`config.mk`:
```
export PLATFORM = ihp-sg13g2
export DESIGN_NAME = echo_seq_ctrl
export DESIGN_NICKNAME = d
export VERILOG_FILES = /design/src/rtl/echo_seq_ctrl.sv
export SDC_FILE = /design/constraint.sdc
export NUM_CORES = 1
export LEC_CHECK = 0
export BUFFER_PORTS_ARGS = -buffer_cell sg13g2_buf_4
export CAP_MARGIN = 20
export CORE_AREA = 18 18 164 167
export DETAILED_ROUTE_END_ITERATION = 10
export DIE_AREA = 0 0 182 185
export GPL_TIMING_DRIVEN = 1
export PLACE_DENSITY = 0.8
export SLEW_MARGIN = 20
export SYNTH_ARGS = -nofsm -noshare
export SYNTH_HDL_FRONTEND = slang
export SYNTH_SLANG_ARGS = --single-unit
export TNS_END_PERCENT = 10
```
`constraint.sdc`:
```
create_clock -name sysclk -period 2.3 [get_ports sysclk]
set_input_delay 0.115 -clock sysclk [delete_from_list [all_inputs] [get_ports sysclk]]
set_output_delay 0.115 -clock sysclk [all_outputs]
set_load 0.01 [all_outputs]
```
`src/rtl/echo_seq_ctrl.sv`:
```
// echo_seq_ctrl
// Per-sample sequencer for the variable-echo delay RAM. Every rising edge of
// the (synchronized) ADC sample strobe runs one read / capture / write
// transaction against a dual-port RAM:
//   IDLE -> RD (RD_LAT cycles) -> CAP -> WR -> IDLE
// The block owns the circular read pointer and the write offset derived from
// the delay switches, and mutes the echo output for MUTE_SAMPLES samples
// after reset or after any change of the delay setting.
//
// Ports
//   sysclk      in   system clock
//   rst         in   asynchronous active-high reset
//   data_valid  in   ADC sample strobe, asynchronous to sysclk
//   sw          in   requested delay setting (SW_W), asynchronous
//   ram_q       in   RAM read data (DATA_W)
//   ram_raddr   out  RAM read address, registered, held from RD through WR
//   ram_waddr   out  RAM write address = ptr + (active_sw << 4), wraps
//   ram_we      out  RAM write enable, high for the single WR cycle
//   echo_q      out  captured echo sample, zero while muted
//   echo_valid  out  one-cycle pulse in WR: echo_q updated, write in progress
//   busy        out  high in any state other than IDLE
//   overrun     out  sticky: a strobe arrived while busy (cleared by rst)
//   delay       out  active_sw * DELAY_OFFSET, registered (20 bits)
module echo_seq_ctrl #(
  parameter int ADDR_W       = 13,
  parameter int DATA_W       = 9,
  parameter int SW_W         = 9,
  parameter int RD_LAT       = 2,
  parameter int MUTE_SAMPLES = 16,
  parameter int DELAY_OFFSET = 1638
) (
  input  logic              sysclk,
  input  logic              rst,
  input  logic              data_valid,
  input  logic [SW_W-1:0]   sw,
  input  logic [DATA_W-1:0] ram_q,
  output logic [ADDR_W-1:0] ram_raddr,
  output logic [ADDR_W-1:0] ram_waddr,
  output logic              ram_we,
  output logic [DATA_W-1:0] echo_q,
  output logic              echo_valid,
  output logic              busy,
  output logic              overrun,
  output logic [19:0]       delay
);

  localparam int CNT_W  = (RD_LAT > 1) ? $clog2(RD_LAT) : 1;
  localparam int MUTE_W = $clog2(MUTE_SAMPLES + 1);
  localparam logic [CNT_W-1:0]  RD_LAST   = CNT_W'(RD_LAT - 1);
  localparam logic [MUTE_W-1:0] MUTE_INIT = MUTE_W'(MUTE_SAMPLES);

  typedef enum logic [1:0] {
    IDLE = 2'd0,
    RD   = 2'd1,
    CAP  = 2'd2,
    WR   = 2'd3
  } state_t;

  // Write address: read pointer plus the switch setting scaled by 16,
  // truncated so it wraps around the circular buffer.
  function automatic logic [ADDR_W-1:0] wr_addr(input logic [ADDR_W-1:0] ptr,
                                                input logic [SW_W-1:0]   s);
    logic [SW_W+3:0] off;
    off = {s, 4'b0000};
    return ptr + ADDR_W'(off);
  endfunction

  // Echo sample selection: force silence while the buffer still holds
  // samples written under another delay setting (or undefined after reset).
  function automatic logic [DATA_W-1:0] mute_sel(input logic [MUTE_W-1:0] cnt,
                                                 input logic [DATA_W-1:0] d);
    return (cnt != '0) ? '0 : d;
  endfunction

  // Synchronizers: [0],[1] are the 2-FF chain, [2] is the previous
  // synchronized value used for rising-edge detection.
  logic [2:0]        dv_sync_q;
  logic [SW_W-1:0]   sw_s1_q;
  logic [SW_W-1:0]   sw_s2_q;

  state_t            state_q,     state_d;
  logic [CNT_W-1:0]  rdcnt_q,     rdcnt_d;
  logic [ADDR_W-1:0] ptr_q,       ptr_d;
  logic [ADDR_W-1:0] raddr_q,     raddr_d;
  logic [ADDR_W-1:0] waddr_q,     waddr_d;
  logic [DATA_W-1:0] echo_data_q, echo_data_d;
  logic [SW_W-1:0]   active_sw_q, active_sw_d;
  logic [MUTE_W-1:0] mute_q,      mute_d;
  logic              overrun_q,   overrun_d;
  logic [19:0]       delay_q;

  logic              start;
  logic              sw_new;

  assign start  = dv_sync_q[1] & ~dv_sync_q[2];
  assign sw_new = (sw_s2_q != active_sw_q);

  // Input synchronization stage
  always_ff @(posedge sysclk or posedge rst) begin
    if (rst) begin
      dv_sync_q <= '0;
      sw_s1_q   <= '0;
      sw_s2_q   <= '0;
    end else begin
      dv_sync_q <= {dv_sync_q[1:0], data_valid};
      sw_s1_q   <= sw;
      sw_s2_q   <= sw_s1_q;
    end
  end

  // Sequencer next-state and outputs
  always_comb begin
    state_d     = state_q;
    rdcnt_d     = rdcnt_q;
    ptr_d       = ptr_q;
    raddr_d     = raddr_q;
    waddr_d     = waddr_q;
    echo_data_d = echo_data_q;
    active_sw_d = active_sw_q;
    mute_d      = mute_q;
    overrun_d   = overrun_q;
    ram_we      = 1'b0;
    echo_valid  = 1'b0;

    // A strobe that lands mid-transaction is dropped but remembered.
    if (start && (state_q != IDLE)) begin
      overrun_d = 1'b1;
    end

    case (state_q)
      IDLE: begin
        if (start) begin
          // A new delay setting invalidates the buffer contents relative to
          // the new offset, so restart the mute window. The address uses
          // the setting latched now; later switch moves wait for next start.
          if (sw_new) begin
            active_sw_d = sw_s2_q;
            mute_d      = MUTE_INIT;
          end
          raddr_d = ptr_q;
          waddr_d = wr_addr(ptr_q, sw_s2_q);
          rdcnt_d = '0;
          state_d = RD;
        end
      end
      RD: begin
        if (rdcnt_q == RD_LAST) begin
          state_d = CAP;
        end else begin
          rdcnt_d = rdcnt_q + CNT_W'(1);
        end
      end
      CAP: begin
        echo_data_d = mute_sel(mute_q, ram_q);
        state_d     = WR;
      end
      WR: begin
        ram_we     = 1'b1;
        echo_valid = 1'b1;
        ptr_d      = ptr_q + ADDR_W'(1);
        if (mute_q != '0) begin
          mute_d = mute_q - MUTE_W'(1);
        end
        state_d = IDLE;
      end
    endcase
  end

  // Sequencer state registers
  always_ff @(posedge sysclk or posedge rst) begin
    if (rst) begin
      state_q     <= IDLE;
      rdcnt_q     <= '0;
      ptr_q       <= '0;
      raddr_q     <= '0;
      waddr_q     <= '0;
      echo_data_q <= '0;
      active_sw_q <= '0;
      mute_q      <= MUTE_INIT;
      overrun_q   <= 1'b0;
    end else begin
      state_q     <= state_d;
      rdcnt_q     <= rdcnt_d;
      ptr_q       <= ptr_d;
      raddr_q     <= raddr_d;
      waddr_q     <= waddr_d;
      echo_data_q <= echo_data_d;
      active_sw_q <= active_sw_d;
      mute_q      <= mute_d;
      overrun_q   <= overrun_d;
    end
  end

  // Delay display stage: one cycle behind active_sw
  always_ff @(posedge sysclk or posedge rst) begin
    if (rst) begin
      delay_q <= '0;
    end else begin
      delay_q <= 20'(active_sw_q) * 20'(DELAY_OFFSET);
    end
  end

  assign ram_raddr = raddr_q;
  assign ram_waddr = waddr_q;
  assign echo_q    = echo_data_q;
  assign busy      = (state_q != IDLE);
  assign overrun   = overrun_q;
  assign delay     = delay_q;

endmodule

```
; ---- Yosys cells after proc, flatten, opt, wreduce, memory -nomap -nowiden
; Cells that the tools add are included.
[totals]
register_bits = 106
input_bits = 21
out_inout_bits = 59
elab_cells = 51
[op_classes]
addsub = 4
mul = 1
eq_ne = 8
n_mux = 12
n_bitwise = 2
n_reduce_logical = 11
[op_table]
columns = operator, n
row1 = $mul A9 B10 Y19 const B, 1
row2 = $mux W5, 3
row3 = $add A13 B1 Y13 const B, 1
row4 = $add A13 B13 Y13, 1
row5 = $pmux W5 S2, 1
row6 = $mux W9, 1
row7 = $ne A9 B9 Y1, 1
row8 = $ne A2 B2 Y1 const B, 4
row9 = $pmux W2 S4, 1
row10 = $reduce_and A2 Y1, 3
row11 = $reduce_bool A2 Y1, 3
row12 = $reduce_bool A5 Y1, 1
row13 = $sub A5 B1 Y5 const B, 1
row14 = $eq A2 B2 Y1 const B, 2
row15 = $mux W2, 2
row16 = $reduce_and A4 Y1, 1
row17 = $mux W1, 3
row18 = $reduce_and A3 Y1, 1
row19 = $eq A2 B1 Y1 const B, 1
row20 = $logic_not A2 Y1, 1
row21 = $pmux W1 S2, 1
row22 = $add A1 B1 Y1 const B, 1
row23 = $and A1 B1 Y1, 1
row24 = $logic_and A1 B1 Y1, 1
row25 = $not A1 Y1, 1

; ---- Logic depth before layout (Yosys ltp)
; Gate-level depths: netlist of the first run.
[logic_depth]
ltp_word = 4
ltp_mapped = 13
ltp_nobuf = 10

; ---- Worst setup path after synthesis of the first run
; No wires, ideal clock.
[synth_path]
path_kind = register -> register
startpoint = register active_sw_q[1]
endpoint = register delay_q[18] (netlist: delay[18])
setup_time_ns = 0.129
t_arrival_ns = 1.771
t_required_ns = 2.171
path_slack_ns = 0.400
stages_incl_launch_ff = 13
n_path_buf = 2
period_less_slack_ns = 1.900
path_cell_list = dfrbpq_1 buf_16 nor2b_2 xnor2_1 xnor2_1 xnor2_1 a22oi_1 buf_4 a221oi_1 o21ai_1 a21o_1 a21o_1 o21ai_1
[synth_between]
elab_chain_cells = 1
[synth_lines]
columns = item, line
row1 = from (decl), 87  ; logic [SW_W-1:0] active_sw_q, active_sw_d;
row2 = from (signal assigned), 188  ; active_sw_q <= active_sw_d;
row3 = $mul A9 B10 Y19, 199  ; delay_q <= 20'(active_sw_q) * 20'(DELAY_OFFSET);
row4 = to (signal assigned), 199
row5 = to (decl), 90  ; logic [19:0] delay_q;
; Every way passes these cells.
; A chain may end at the register's enable or synchronous reset.

; ---- Final worst setup path of the first run
[layout_path]
startpoint = register active_sw_q[2]
endpoint = register delay_q[17] (netlist: delay[17])
; Same word-level chain as after synthesis.

==> Flow_metrics.wiki, run 1 <==
{| class="wikitable"
! Metric !! Value
|-
| Max Clock Skew || 7.92 ps
|-
| DRC || 0
|-
| Synthesized area per cell || 15.7 sq um
|-
| Max-cap violations || 0
|-
| Num ports || 80
|-
| Crit Path Max Fanout || 7
|-
| Final hold slack || 16.2 ps
|-
| Number of antenna violations at the first check in global routing || 0
|-
| Global-route wire length before repair || 34000 um
|-
| Worst path cell trace || buf_1 -> nor2b_1 -> inv_1 -> xnor2_1 -> nor2_1 -> nor2_1 -> a221oi_1 -> o21ai_1 -> a21o_1 -> nand2_2 -> xor2_1
|-
| Well tap count || 0
|-
| Most common flop cell mapped by yosys || dfrbpq_1
|-
| Starting DRT DRC Count || 442
|-
| Leading post-synthesis cells by cell area || dfrbpq_1, xnor2_1, o21ai_1, nand2_1, a21oi_1
|-
| Hold Crit Endpoint || echo_q[0]
|-
| Number of global-route vias before repair || 5109
|-
| Maximum number of pins on one net before global-route repair || 17
|-
| Per-cell via count in the routed design || 6.48
|-
| Transition time of the tightest slew-check pin || 363 ps
|-
| Yosys warning count || 1
|-
| Die outline area || 0.0337 sq mm
|-
| Worst slew margin relative to its limit || 85.5%
|-
| Pins over their slew limit || 0
|-
| Setup repair after global routing missed its margin || no
|-
| Post-route minimum period || 2130 ps
|-
| Setup TNS after final layout || 0 ps
|-
| Hold Violations, Final || 0
|-
| Reg clk slew, reported paths || 30 ps
|-
| Fin crit share || 92.6%
|-
| Startpoint of the worst register-to-register path || active_sw_q[2]
|-
| Max-fanout violation count || 1
|-
| Failing checks || fanout limit
|-
| Cell type contributing the most total cell area after synthesis || dfrbpq_1
|-
| Std-Cell Core Area || 0.0214 sq mm
|-
| Antenna diode count || 0
|-
| Total number of vias || 5281
|-
| Logic depth of the worst register-to-register path || 11
|-
| Post-synthesis cell area || 0.0105 sq mm
|-
| Width of the die || 182 um
|-
| Path category of the worst min-delay check || primary input to flop
|-
| Final weighted congestion in routability-driven placement || 0.537
|-
| Clock Path Buffers || 2
|-
| Fillcell total || 1083
|-
| # setup viols final || 0
|-
| Critical path arrival || 2290 ps
|-
| Overall overflow remaining after global route || 0
|-
| Share of post-route cells with drive strength above 1 || 12.4%
|-
| Cell types with the highest counts after synthesis || dfrbpq_1, o21ai_1, nand2_1
|-
| Placed Area || 0.0117 sq mm
|-
| Longest individual stage delay on the worst path || 260 ps
|-
| Static leakage || 636 nW
|-
| Maximum resistive drop on vdd || 14.0 mV
|-
| Synthesized net count || 688
|-
| P per Cell Area || 763 mW/mm^2
|-
| Library cell contributing the largest single delay on the critical path || dfrbpq_1
|-
| Non-filler cells, final || 815
|-
| Run status || finished with violations
|-
| Number of buffers created by CTS || 17
|-
| Fraction of post-synthesis cell area in the top cell type by area || 47.7%
|-
| Cell mode on critical path || nor2_1
|-
| Effective utilization at floorplan || 48.9%
|-
| Minimum setup slack among reg-to-reg paths || 170 ps
|-
| Post-route core utilization || 59.9%
|-
| Average wire per standard cell || 26.1 um
|-
| Clock latency on the worst-skew pair || 300 ps
|-
| Number of placement rows || 39
|-
| Seq cells post-synth || 102
|-
| TritonCTS Sinks || 102
|-
| H-tree level count || 4
|-
| Fmax || 0.469 GHz
|-
| Beginning of the worst hold path || ram_q[0]
|-
| Type of element capturing the critical path || flop
|-
| Number of library cell types mapped by synthesis || 31
|-
| Growth of design area from synthesis to finish || 22.4%
|-
| Number of input and output port buffers inserted || 78
|-
| Overall routed net length || 21300 um
|-
| GRT Util Overall || 8.70%
|-
| WS Path Type || flop to flop
|-
| Nets || 828
|-
| Residual antenna-violating net count after detailed routing || 0
|-
| Total iterations of the first detailed-routing run || 5
|-
| Most numerous cell in the Yosys netlist || dfrbpq_1
|-
| Die Height || 185 um
|-
| Cells after Synth || 667
|-
| Hold Path Stages || 3
|-
| Number of instances in the placed design || 768
|-
| Area of all placed cells without fillers || 0.0128 sq mm
|-
| Nature of the critical path startpoint || flop
|-
| Clock root buffer master || buf_8
|-
| Portion of the post-synthesis area used by sequential elements || 47.7%
|-
| Required time of the critical path || 2460 ps
|-
| End of the worst register-to-register path || delay[17]
|-
| Clock tree from TritonCTS || built
|-
| Detailed placement HPWL || 16100 um
|}
[worst max-delay path: cells and delay by family, from the launching register on]
kind,cells,cell delay (ps)
AOI/OAI and AO/OA,3,540
xor gates and xnor gates,2,370
buffers and inverters,2,280
DFF,1,260
and+or+nand+nor,4,550
[flip-flops by register name, indices dropped and copies added (netlist names)]
| name | cells |
|---|---|
| sw_s2_q | 9 |
| state_q | 2 |
| overrun | 1 |
| echo_q | 9 |
| ram_raddr | 13 |
| ptr_q | 13 |
| delay | 19 |
| ram_waddr | 9 |
| active_sw_q | 9 |
| mute_q | 5 |
| dv_sync_q | 3 |
| rdcnt_q | 1 |
| sw_s1_q | 9 |
[final cells by class]
| class | count | area, sq um | area share [%] |
|---|---|---|---|
| Sequential cell | 102 | 5000 | 38.9 |
| Clock buffer | 17 | 749 | 5.84 |
| Timing Repair Buffer | 169 | 1950 | 15.2 |
| Tie cell | 1 | 7.26 | 0.0566 |
| Multi-Input combinational cell | 474 | 4840 | 37.7 |
| Clock inverter | 10 | 54.4 | 0.424 |
| Inverter | 42 | 229 | 1.78 |
[cells in the final DEF (no fill, tap or decap), types with 17 or more instances in the layout]
cell type,synthesis,final
xor2_1,24,24
xnor2_1,54,54
nand2_1,70,70
inv_1,42,52
a22oi_1,27,27
a21o_1,18,18
dlygate4sd3_1,0,17
buf_1,39,70
dfrbpq_1,102,102
buf_4,1,78
o21ai_1,84,84
nand3_1,18,18
nor2_1,47,47
a21oi_1,40,40
[how the worst max path moves through the flow]
stage | from | to | slack [ps] | cells after the start
final | active_sw_q[2] | delay[17] | 170 | 11
after global routing | active_sw_q[8] | delay[14] | 1 | 10
after CTS | active_sw_q[2] | delay[17] | 210 | 11
after detailed placement | state_q[1] | ptr_q[12] | 240 | 10
after global placement | active_sw_q[2] | delay[18] | 330 | 11
after floorplan | rst | active_sw_q[0] | 220 | 1
[logic make-up after synthesis]
logic type	synth area share [%]
buf+inv	6.06
compound gates	17.0
flops	47.7
xor+xnor	10.8
other cells	0.0692
mux	2.09
simple gates	16.3
[per-stage QoR]
stage	setup slack, ps	power [mW]
2_1_floorplan	222	6.76
3_3_place_gp	335	7.89
3_5_place_dp	239	8.04
4_1_cts	212	9.71
5_1_grt	1.44	10.4
6_report	169	9.79
[layer usage]
layer	track usage, %	wire length, um
Metal5	0	26
Metal4	0	1350
Metal3	12.4	8800
Metal2	23.9	11100
[report_power, final]
part,switching (mW),internal [mW]
combinational,2.64,2.04
sequential,0.249,3.26
clock,0.531,1.05
total,3.42,6.36
[what timing repair did]
action                     CTS  global route
hold endpoints to repair    17             0
setup endpoints to repair    0             1
setup buffers                0             3
hold buffers                17             0
gates resized for setup      0             0
No activity file was read; power rests on OpenSTA's default activity.
==> run 2, diff against run 1 <==
CORE_AREA = 35 35 171 174   (was 18 18 164 167)
DIE_AREA = 0 0 206 209   (was 0 0 182 185)
PLACE_DENSITY = 0.9   (was 0.8)
==> Flow_metrics.wiki, run 2 (synthesis results as in run 1) <==
{| class="wikitable"
! Metric !! Value
|-
| Instance count on the critical path || 11 (unchanged)
|-
| Average wire per standard cell || 28.3 um (+8.5%)
|-
| Reg clk slew, reported paths || 40 ps (about the same)
|-
| Worst slew margin relative to its limit || 84.0% (-1.5 points)
|-
| Well tap count || 0 (unchanged)
|-
| H-tree level count || 4 (unchanged)
|-
| WS Path Type || flop to flop
|-
| Fmax || 0.472 GHz (+0.55%)
|-
| Static leakage || 475 nW (-25%)
|-
| Number of buffers created by CTS || 17 (unchanged)
|-
| Transition time of the tightest slew-check pin || 400 ps (+37.5 ps)
|-
| Overall overflow remaining after global route || 0 (unchanged)
|-
| Detailed placement HPWL || 18000 um (+12%)
|-
| Category of cells accounting for the largest share of critical-path delay || compound AO/OA/AOI/OAI gates
|-
| Final weighted congestion in routability-driven placement || 0.576 (+7.3%)
|-
| # setup viols final || 0 (unchanged)
|-
| Number of antenna violations at the first check in global routing || 0 (unchanged)
|-
| Die outline area || 0.0431 sq mm (+28%)
|-
| Fin crit share || 92.1% (-0.51 points)
|-
| DRC || 0 (unchanged)
|-
| Critical path arrival || 2320 ps (+30 ps)
|-
| Setup TNS after final layout || 0 ps (unchanged)
|-
| Setup repair after global routing missed its margin || no
|-
| GRT Util Overall || 7.07% (-1.6 points)
|-
| Placed Area || 0.0118 sq mm (+0.23%)
|-
| Metal2 track demand over resource || 18.6% (-5.3 points)
|-
| Total iterations of the first detailed-routing run || 5 (unchanged)
|-
| Nets || 831 (+0.36%)
|-
| Most used routing layer in global routing || Metal2
|-
| Overall routed net length || 23200 um (+8.9%)
|-
| Per-cell via count in the routed design || 6.67 (+2.9%)
|-
| Growth of design area from synthesis to finish || 19.5%
|-
| Effective utilization at floorplan || 56.7% (+7.8 points)
|-
| Post-route minimum period || 2120 ps (-11.7 ps)
|-
| Failing checks || fanout limit
|-
| Clock latency on the worst-skew pair || 340 ps (+40 ps)
|-
| Pins over their slew limit || 0 (unchanged)
|-
| Worst path cell trace || buf_1 -> and2_1 -> nand2_1 -> a22oi_1 -> and2_1 -> nor2_1 -> a221oi_1 -> o21ai_1 -> a21o_1 -> a21o_1 -> o21ai_1
|-
| Slack of the critical path || 181 ps (+11.7 ps)
|-
| Minimum setup slack among reg-to-reg paths || 180 ps (about the same)
|-
| Clock tree from TritonCTS || built
|-
| Required time of the critical path || 2500 ps (+40 ps)
|-
| Path category of the worst min-delay check || primary input to async pin
|-
| Std-Cell Core Area || 0.0185 sq mm (-14%)
|-
| Antenna diode count || 0 (unchanged)
|-
| Commonest non-fill, non-tap cell in the layout || dfrbpq_1
|-
| Library cell contributing the largest single delay on the critical path || a22oi_1
|-
| Share of post-route cells with drive strength above 1 || 12.3% (-0.045 points)
|-
| Area of all placed cells without fillers || 0.0125 sq mm (-2.4%)
|-
| P per Cell Area || 733 mW/mm^2 (-3.9%)
|-
| Most frequent cells in the layout || dfrbpq_1, o21ai_1, buf_4
|-
| Maximum number of pins on one net before global-route repair || 17 (unchanged)
|-
| Startpoint of the worst register-to-register path || active_sw_q[4]
|-
| Residual antenna-violating net count after detailed routing || 0 (unchanged)
|-
| End of the worst register-to-register path || delay[18]
|-
| Type of element capturing the critical path || flop
|-
| Width of the die || 206 um (+13%)
|-
| TritonCTS Sinks || 102 (unchanged)
|-
| Number of input and output port buffers inserted || 78 (unchanged)
|-
| Nature of the critical path startpoint || flop
|-
| Number of flip-flops in the largest register || 19 (unchanged)
|-
| Die Height || 209 um (+13%)
|-
| Number of placement rows || 36 (-7.7%)
|-
| Global-route wire length before repair || 35700 um (+4.9%)
|-
| Max Clock Skew || 7.77 ps (-0.153 ps)
|-
| Max-fanout violation count || 1 (unchanged)
|-
| Clock root buffer master || buf_4
|-
| Buffers plus inverters on the worst setup path || 1 (-1)
|-
| Total number of vias || 5452 (+3.2%)
|-
| Timing endpoint of the critical path || delay[18]
|-
| Longest individual stage delay on the worst path || 330 ps (+70 ps)
|-
| Num ports || 80 (unchanged)
|-
| Crit Path Max Fanout || 8 (+1)
|-
| Max-cap violations || 0 (unchanged)
|-
| Maximum resistive drop on vdd || 15.8 mV (+13%)
|-
| Pre-CTS setup slack || 213 ps (-26.4 ps)
|-
| Starting DRT DRC Count || 487 (+10%)
|-
| Number of global-route vias before repair || 5185 (+1.5%)
|-
| Run status || finished with violations
|-
| Clock Path Buffers || 2 (unchanged)
|-
| GR Metal3 Demand/Resource || 10.2% (-2.2 points)
|-
| Hold Violations, Final || 0 (unchanged)
|-
| Fillcell total || 805 (-26%)
|-
| Logic depth of the worst register-to-register path || 11 (unchanged)
|-
| Worst setup startpoint || active_sw_q[4]
|-
| Metal4 Resource Use GR || 0.298% (+0.30 points)
|}
[run 2: changes by cell type in the layout (fill, tap and decap cells not counted)]
cell	previous run	this run
buf_16	16	0
dlygate4sd3_1	17	19
nor3_2	0	1
nor3_1	9	8
buf_4	78	79
buf_8	1	16
buf_2	4	3
buf_1	70	72
[run 2: timing repair]
item,in CTS,in global routing
hold endpoints to repair,19,0
setup buffers,0,0
gates resized for setup,0,1
setup endpoints to repair,0,2
hold buffers,19,0
[run 2: layout make-up]
class | count | area, sq um | area share (%)
Clock inverter | 10 | 54.4 | 0.435
Inverter | 42 | 229 | 1.83
Tie cell | 1 | 7.26 | 0.0580
Multi-Input combinational cell | 474 | 4850 | 38.7
Sequential cell | 102 | 5000 | 39.9
Timing Repair Buffer | 172 | 1990 | 15.9
Clock buffer | 17 | 392 | 3.13
[run 2: how the worst min path moves through the flow]
| stage | to | cells past startpoint | start |
|---|---|---|---|
| 2_1_floorplan | dv_sync_q[0] | 0 | data_valid |
| 3_3_place_gp | sw_s2_q[2] | 0 | sw_s1_q[2] |
| 3_5_place_dp | sw_s2_q[7] | 0 | sw_s1_q[7] |
| 4_1_cts | sw_s2_q[6] | 0 | sw_s1_q[6] |
| 5_1_grt | delay[3] | 2 | rst |
| 6_report | delay[3] | 2 | rst |
[run 2: report_power, final]
part	total [mW]	internal (mW)	switching, mW
Combinational	4.69	2.03	2.67
Sequential	3.49	3.26	0.236
Clock	0.992	0.538	0.453
[run 2: layer usage]
| layer | wire length, um | up-vias | share of wire, % |
|---|---|---|---|
| Metal1 | - | 2627 | - |
| Metal2 | 11600 | 2473 | 50 |
| Metal3 | 9490 | 341 | 41 |
| Metal4 | 2020 | 11 | 8.7 |
| Metal5 | 64 | - | 0.28 |
[run 2: worst reg2reg max path, stage delays in order, from the launching register on]
cell and delay (ps):
dfrbpq_1 260, buf_1 190, and2_1 150, nand2_1 70
a22oi_1 330, and2_1 200, nor2_1 90, a221oi_1 220
o21ai_1 120, a21o_1 170, a21o_1 140, o21ai_1 40
[run 2: through the flow]
step	util, %	std cells	hold WS [ps]	power, mW
6_report	67.7	818	188	9.18
5_1_grt	67.7	818	195	9.72
4_1_cts	67.7	818	195	9.13
3_5_place_dp	63.6	772	184	8.09
3_3_place_gp	63.6	772	184	7.91
2_1_floorplan	-	667	147	6.76
==> run 3, diff against run 2 <==
CORE_AREA = 35 35 165 168   (was 35 35 171 174)
DIE_AREA = 0 0 200 203   (was 0 0 206 209)
PLACE_DENSITY = 0.95   (was 0.9)
clock period = 2.68 ns   (was 2.3 ns; I/O delays follow)
==> Flow_metrics.wiki, run 3 (synthesis results as in run 1) <==
{| class="wikitable"
! Metric !! Value
|-
| Run status || finished with violations
|-
| Failing checks || fanout limit
|-
| Final weighted congestion in routability-driven placement || 0.581 (+0.94%)
|-
| Setup repair after global routing missed its margin || no
|-
| Width of the die || 200 um (-2.9%)
|-
| Reg clk slew, reported paths || 40 ps (about the same)
|-
| Most frequent cells in the layout || dfrbpq_1, o21ai_1, buf_4
|-
| # setup viols final || 0 (unchanged)
|-
| DRC || 0 (unchanged)
|-
| Number of global-route vias before repair || 5290 (+2.0%)
|-
| Crit Path Max Fanout || 8 (unchanged)
|-
| Share of total power consumed by net switching || 37.2% (+0.59 points)
|-
| GRT Util Overall || 7.77% (+0.70 points)
|-
| Die Height || 203 um (-2.9%)
|-
| Path category of the worst min-delay check || primary input to async pin
|-
| Average wire per standard cell || 30.2 um (+6.5%)
|-
| Hold Violations, Final || 0 (unchanged)
|-
| Transition time of the tightest slew-check pin || 393 ps (-6.88 ps)
|-
| Internal Pwr Total || 4.96 mW (-15%)
|-
| Maximum resistive drop on vdd || 14.7 mV (-6.9%)
|-
| H-tree level count || 4 (unchanged)
|-
| Overall overflow remaining after global route || 0 (unchanged)
|-
| Commonest non-fill, non-tap cell in the layout || dfrbpq_1
|-
| Nature of the critical path startpoint || flop
|-
| Antenna diode count || 0 (unchanged)
|-
| Detailed placement HPWL || 18000 um (-0.29%)
|-
| Post-route core utilization || 74.5% (+6.8 points)
|-
| Total number of vias || 5566 (+2.1%)
|-
| P per Cell Area || 636 mW/mm^2 (-13%)
|-
| Pins over their slew limit || 0 (unchanged)
|-
| Die outline area || 0.0406 sq mm (-5.7%)
|-
| Clock latency on the worst-skew pair || 340 ps (about the same)
|-
| Category of cells accounting for the largest share of critical-path delay || compound AO/OA/AOI/OAI gates
|-
| Overall routed net length || 24200 um (+4.7%)
|-
| Max-cap violations || 0 (unchanged)
|-
| Per-cell via count in the routed design || 6.92 (+3.9%)
|-
| Cell mode on critical path || o21ai_1
|-
| Max-fanout violation count || 1 (unchanged)
|-
| Nets || 817 (-1.7%)
|-
| Starting DRT DRC Count || 494 (+1.4%)
|-
| Share of post-route cells with drive strength above 1 || 12.3% (-0.034 points)
|-
| WS Path Type || flop to flop
|-
| Worst setup startpoint || active_sw_q[5]
|-
| Well tap count || 0 (unchanged)
|-
| Worst slew margin relative to its limit || 84.3% (+0.27 points)
|-
| Type of element capturing the critical path || flop
|-
| Global-route wire length before repair || 36800 um (+3.0%)
|-
| Clk network pwr share || 10.7% (about the same)
|-
| End of the worst register-to-register path || delay[18]
|-
| Fin crit share || 86.8% (-5.4 points)
|-
| Minimum setup slack among reg-to-reg paths || 350 ps (+170 ps)
|-
| Residual antenna-violating net count after detailed routing || 0 (unchanged)
|-
| Worst path cell trace || buf_1 -> buf_1 -> nand3b_1 -> a21oi_1 -> nor4_1 -> o21ai_1 -> a22oi_1 -> a221oi_1 -> o21ai_1 -> and2_1 -> a221oi_1 -> o21ai_1
|-
| Number of flip-flops in the largest register || 19 (unchanged)
|-
| Total iterations of the first detailed-routing run || 5 (unchanged)
|-
| Library cell contributing the largest single delay on the critical path || dfrbpq_1
|-
| Num ports || 80 (unchanged)
|-
| Logic depth of the worst register-to-register path || 12 (+1)
|-
| Startpoint of the worst register-to-register path || active_sw_q[5]
|-
| Post-route minimum period || 2330 ps (+206 ps)
|-
| Growth of design area from synthesis to finish || 18.4%
|-
| Max Clock Skew || 7.56 ps (-0.215 ps)
|-
| Fmax || 0.430 GHz (-8.9%)
|-
| Longest individual stage delay on the worst path || 320 ps (about the same)
|-
| Number of buffers created by CTS || 17 (unchanged)
|-
| Required time of the critical path || 2890 ps (+390 ps)
|-
| Static leakage || 375 nW (-21%)
|-
| Number of placement rows || 34 (-5.6%)
|-
| Number of setup buffers added after CTS || 0 (unchanged)
|-
| Critical path arrival || 2540 ps (+220 ps)
|-
| Maximum number of pins on one net before global-route repair || 17 (unchanged)
|-
| Std-Cell Core Area || 0.0167 sq mm (-9.9%)
|-
| Number of input and output port buffers inserted || 78 (unchanged)
|-
| Clock tree from TritonCTS || built
|-
| Gate power share || 51.2% (about the same)
|-
| Buffers plus inverters on the worst setup path || 2 (+1)
|-
| TritonCTS Sinks || 102 (unchanged)
|-
| Seq pwr share || 38.1% (about the same)
|-
| Clock root buffer master || buf_4
|-
| Clock Path Buffers || 2 (unchanged)
|-
| Effective utilization at floorplan || 62.9% (+6.2 points)
|-
| Setup TNS after final layout || 0 ps (unchanged)
|-
| P_sw || 2.93 mW (-13%)
|-
| Number of antenna violations at the first check in global routing || 0 (unchanged)
|}
==> run 3: cell types whose count changed in the layout (fill, tap and decap cells not counted) <==
cell,change
buf_1,-13
buf_2,-1
nor3_1,+1
nor3_2,-1
==> run 3: area by class of cell <==
cell class / instances / area [sq um]
fill: 629 / 4250
clock buffer: 17 / 392
inverter: 42 / 229
tie: 1 / 7.26
sequential: 102 / 5000
timing repair buffer: 158 / 1890
multi-input combinational: 474 / 4840
clock inverter: 10 / 54.4
==> run 3: power by group through the flow <==
| stage | logic (mW) | registers [mW] | clock network [mW] |
|---|---|---|---|
| floorplan | 2.80 | 3.00 | 0 |
| global placement | 3.72 | 3.00 | 0 |
| detailed placement | 3.90 | 3.02 | 0 |
| CTS | 3.96 | 3.01 | 0.848 |
| global route | 4.40 | 3.04 | 0.898 |
| finish | 4.04 | 3.01 | 0.843 |
==> run 3: what timing repair did <==
action | in CTS | in global routing
gates resized for setup | 0 | 0
endpoints found under the hold margin | 19 | 0
hold buffers | 19 | 0
endpoints found under the setup margin | 0 | 0
==> run 3: metrics by stage <==
step | total power [mW] | setup WS (ps) | hold WS [ps] | cells | area, sq um
after detailed placement | 6.92 | 494 | 184 | 758 | 11700
after CTS | 7.81 | 419 | 189 | 804 | 12400
after floorplan | 5.80 | 583 | 166 | 667 | 10500
after global routing | 8.34 | 210 | 194 | 804 | 12400
final | 7.89 | 355 | 189 | 804 | 12400
after global placement | 6.73 | 617 | 185 | 758 | 11700
==> run 3: worst reg2reg max path, stage by stage, from the launching register on <==
cell,delay (ps)
dfrbpq_1,320
buf_1,230
buf_1,220
nand3b_1,120
a21oi_1,110
nor4_1,80
o21ai_1,90
a22oi_1,250
a221oi_1,290
o21ai_1,130
and2_1,120
a221oi_1,160
o21ai_1,80
==> run 3: routing by layer <==
metal,track usage [%],wire [um],up-vias
Metal4,1.08,2400,20
Metal2,19.2,11600,2552
Metal5,0,95,-
Metal3,11.6,10100,391
Metal1,-,-,2603
==> run 3: worst max-delay path by stage <==
stage                endpoint  slack, ps  depth (start not counted)
3_3_place_gp        delay[18]        620                         10
3_5_place_dp        delay[18]        490                         10
6_report            delay[18]        350                         12
5_1_grt             ptr_q[12]        210                         10
2_1_floorplan  active_sw_q[0]        580                          1
4_1_cts             ptr_q[12]        420                         10
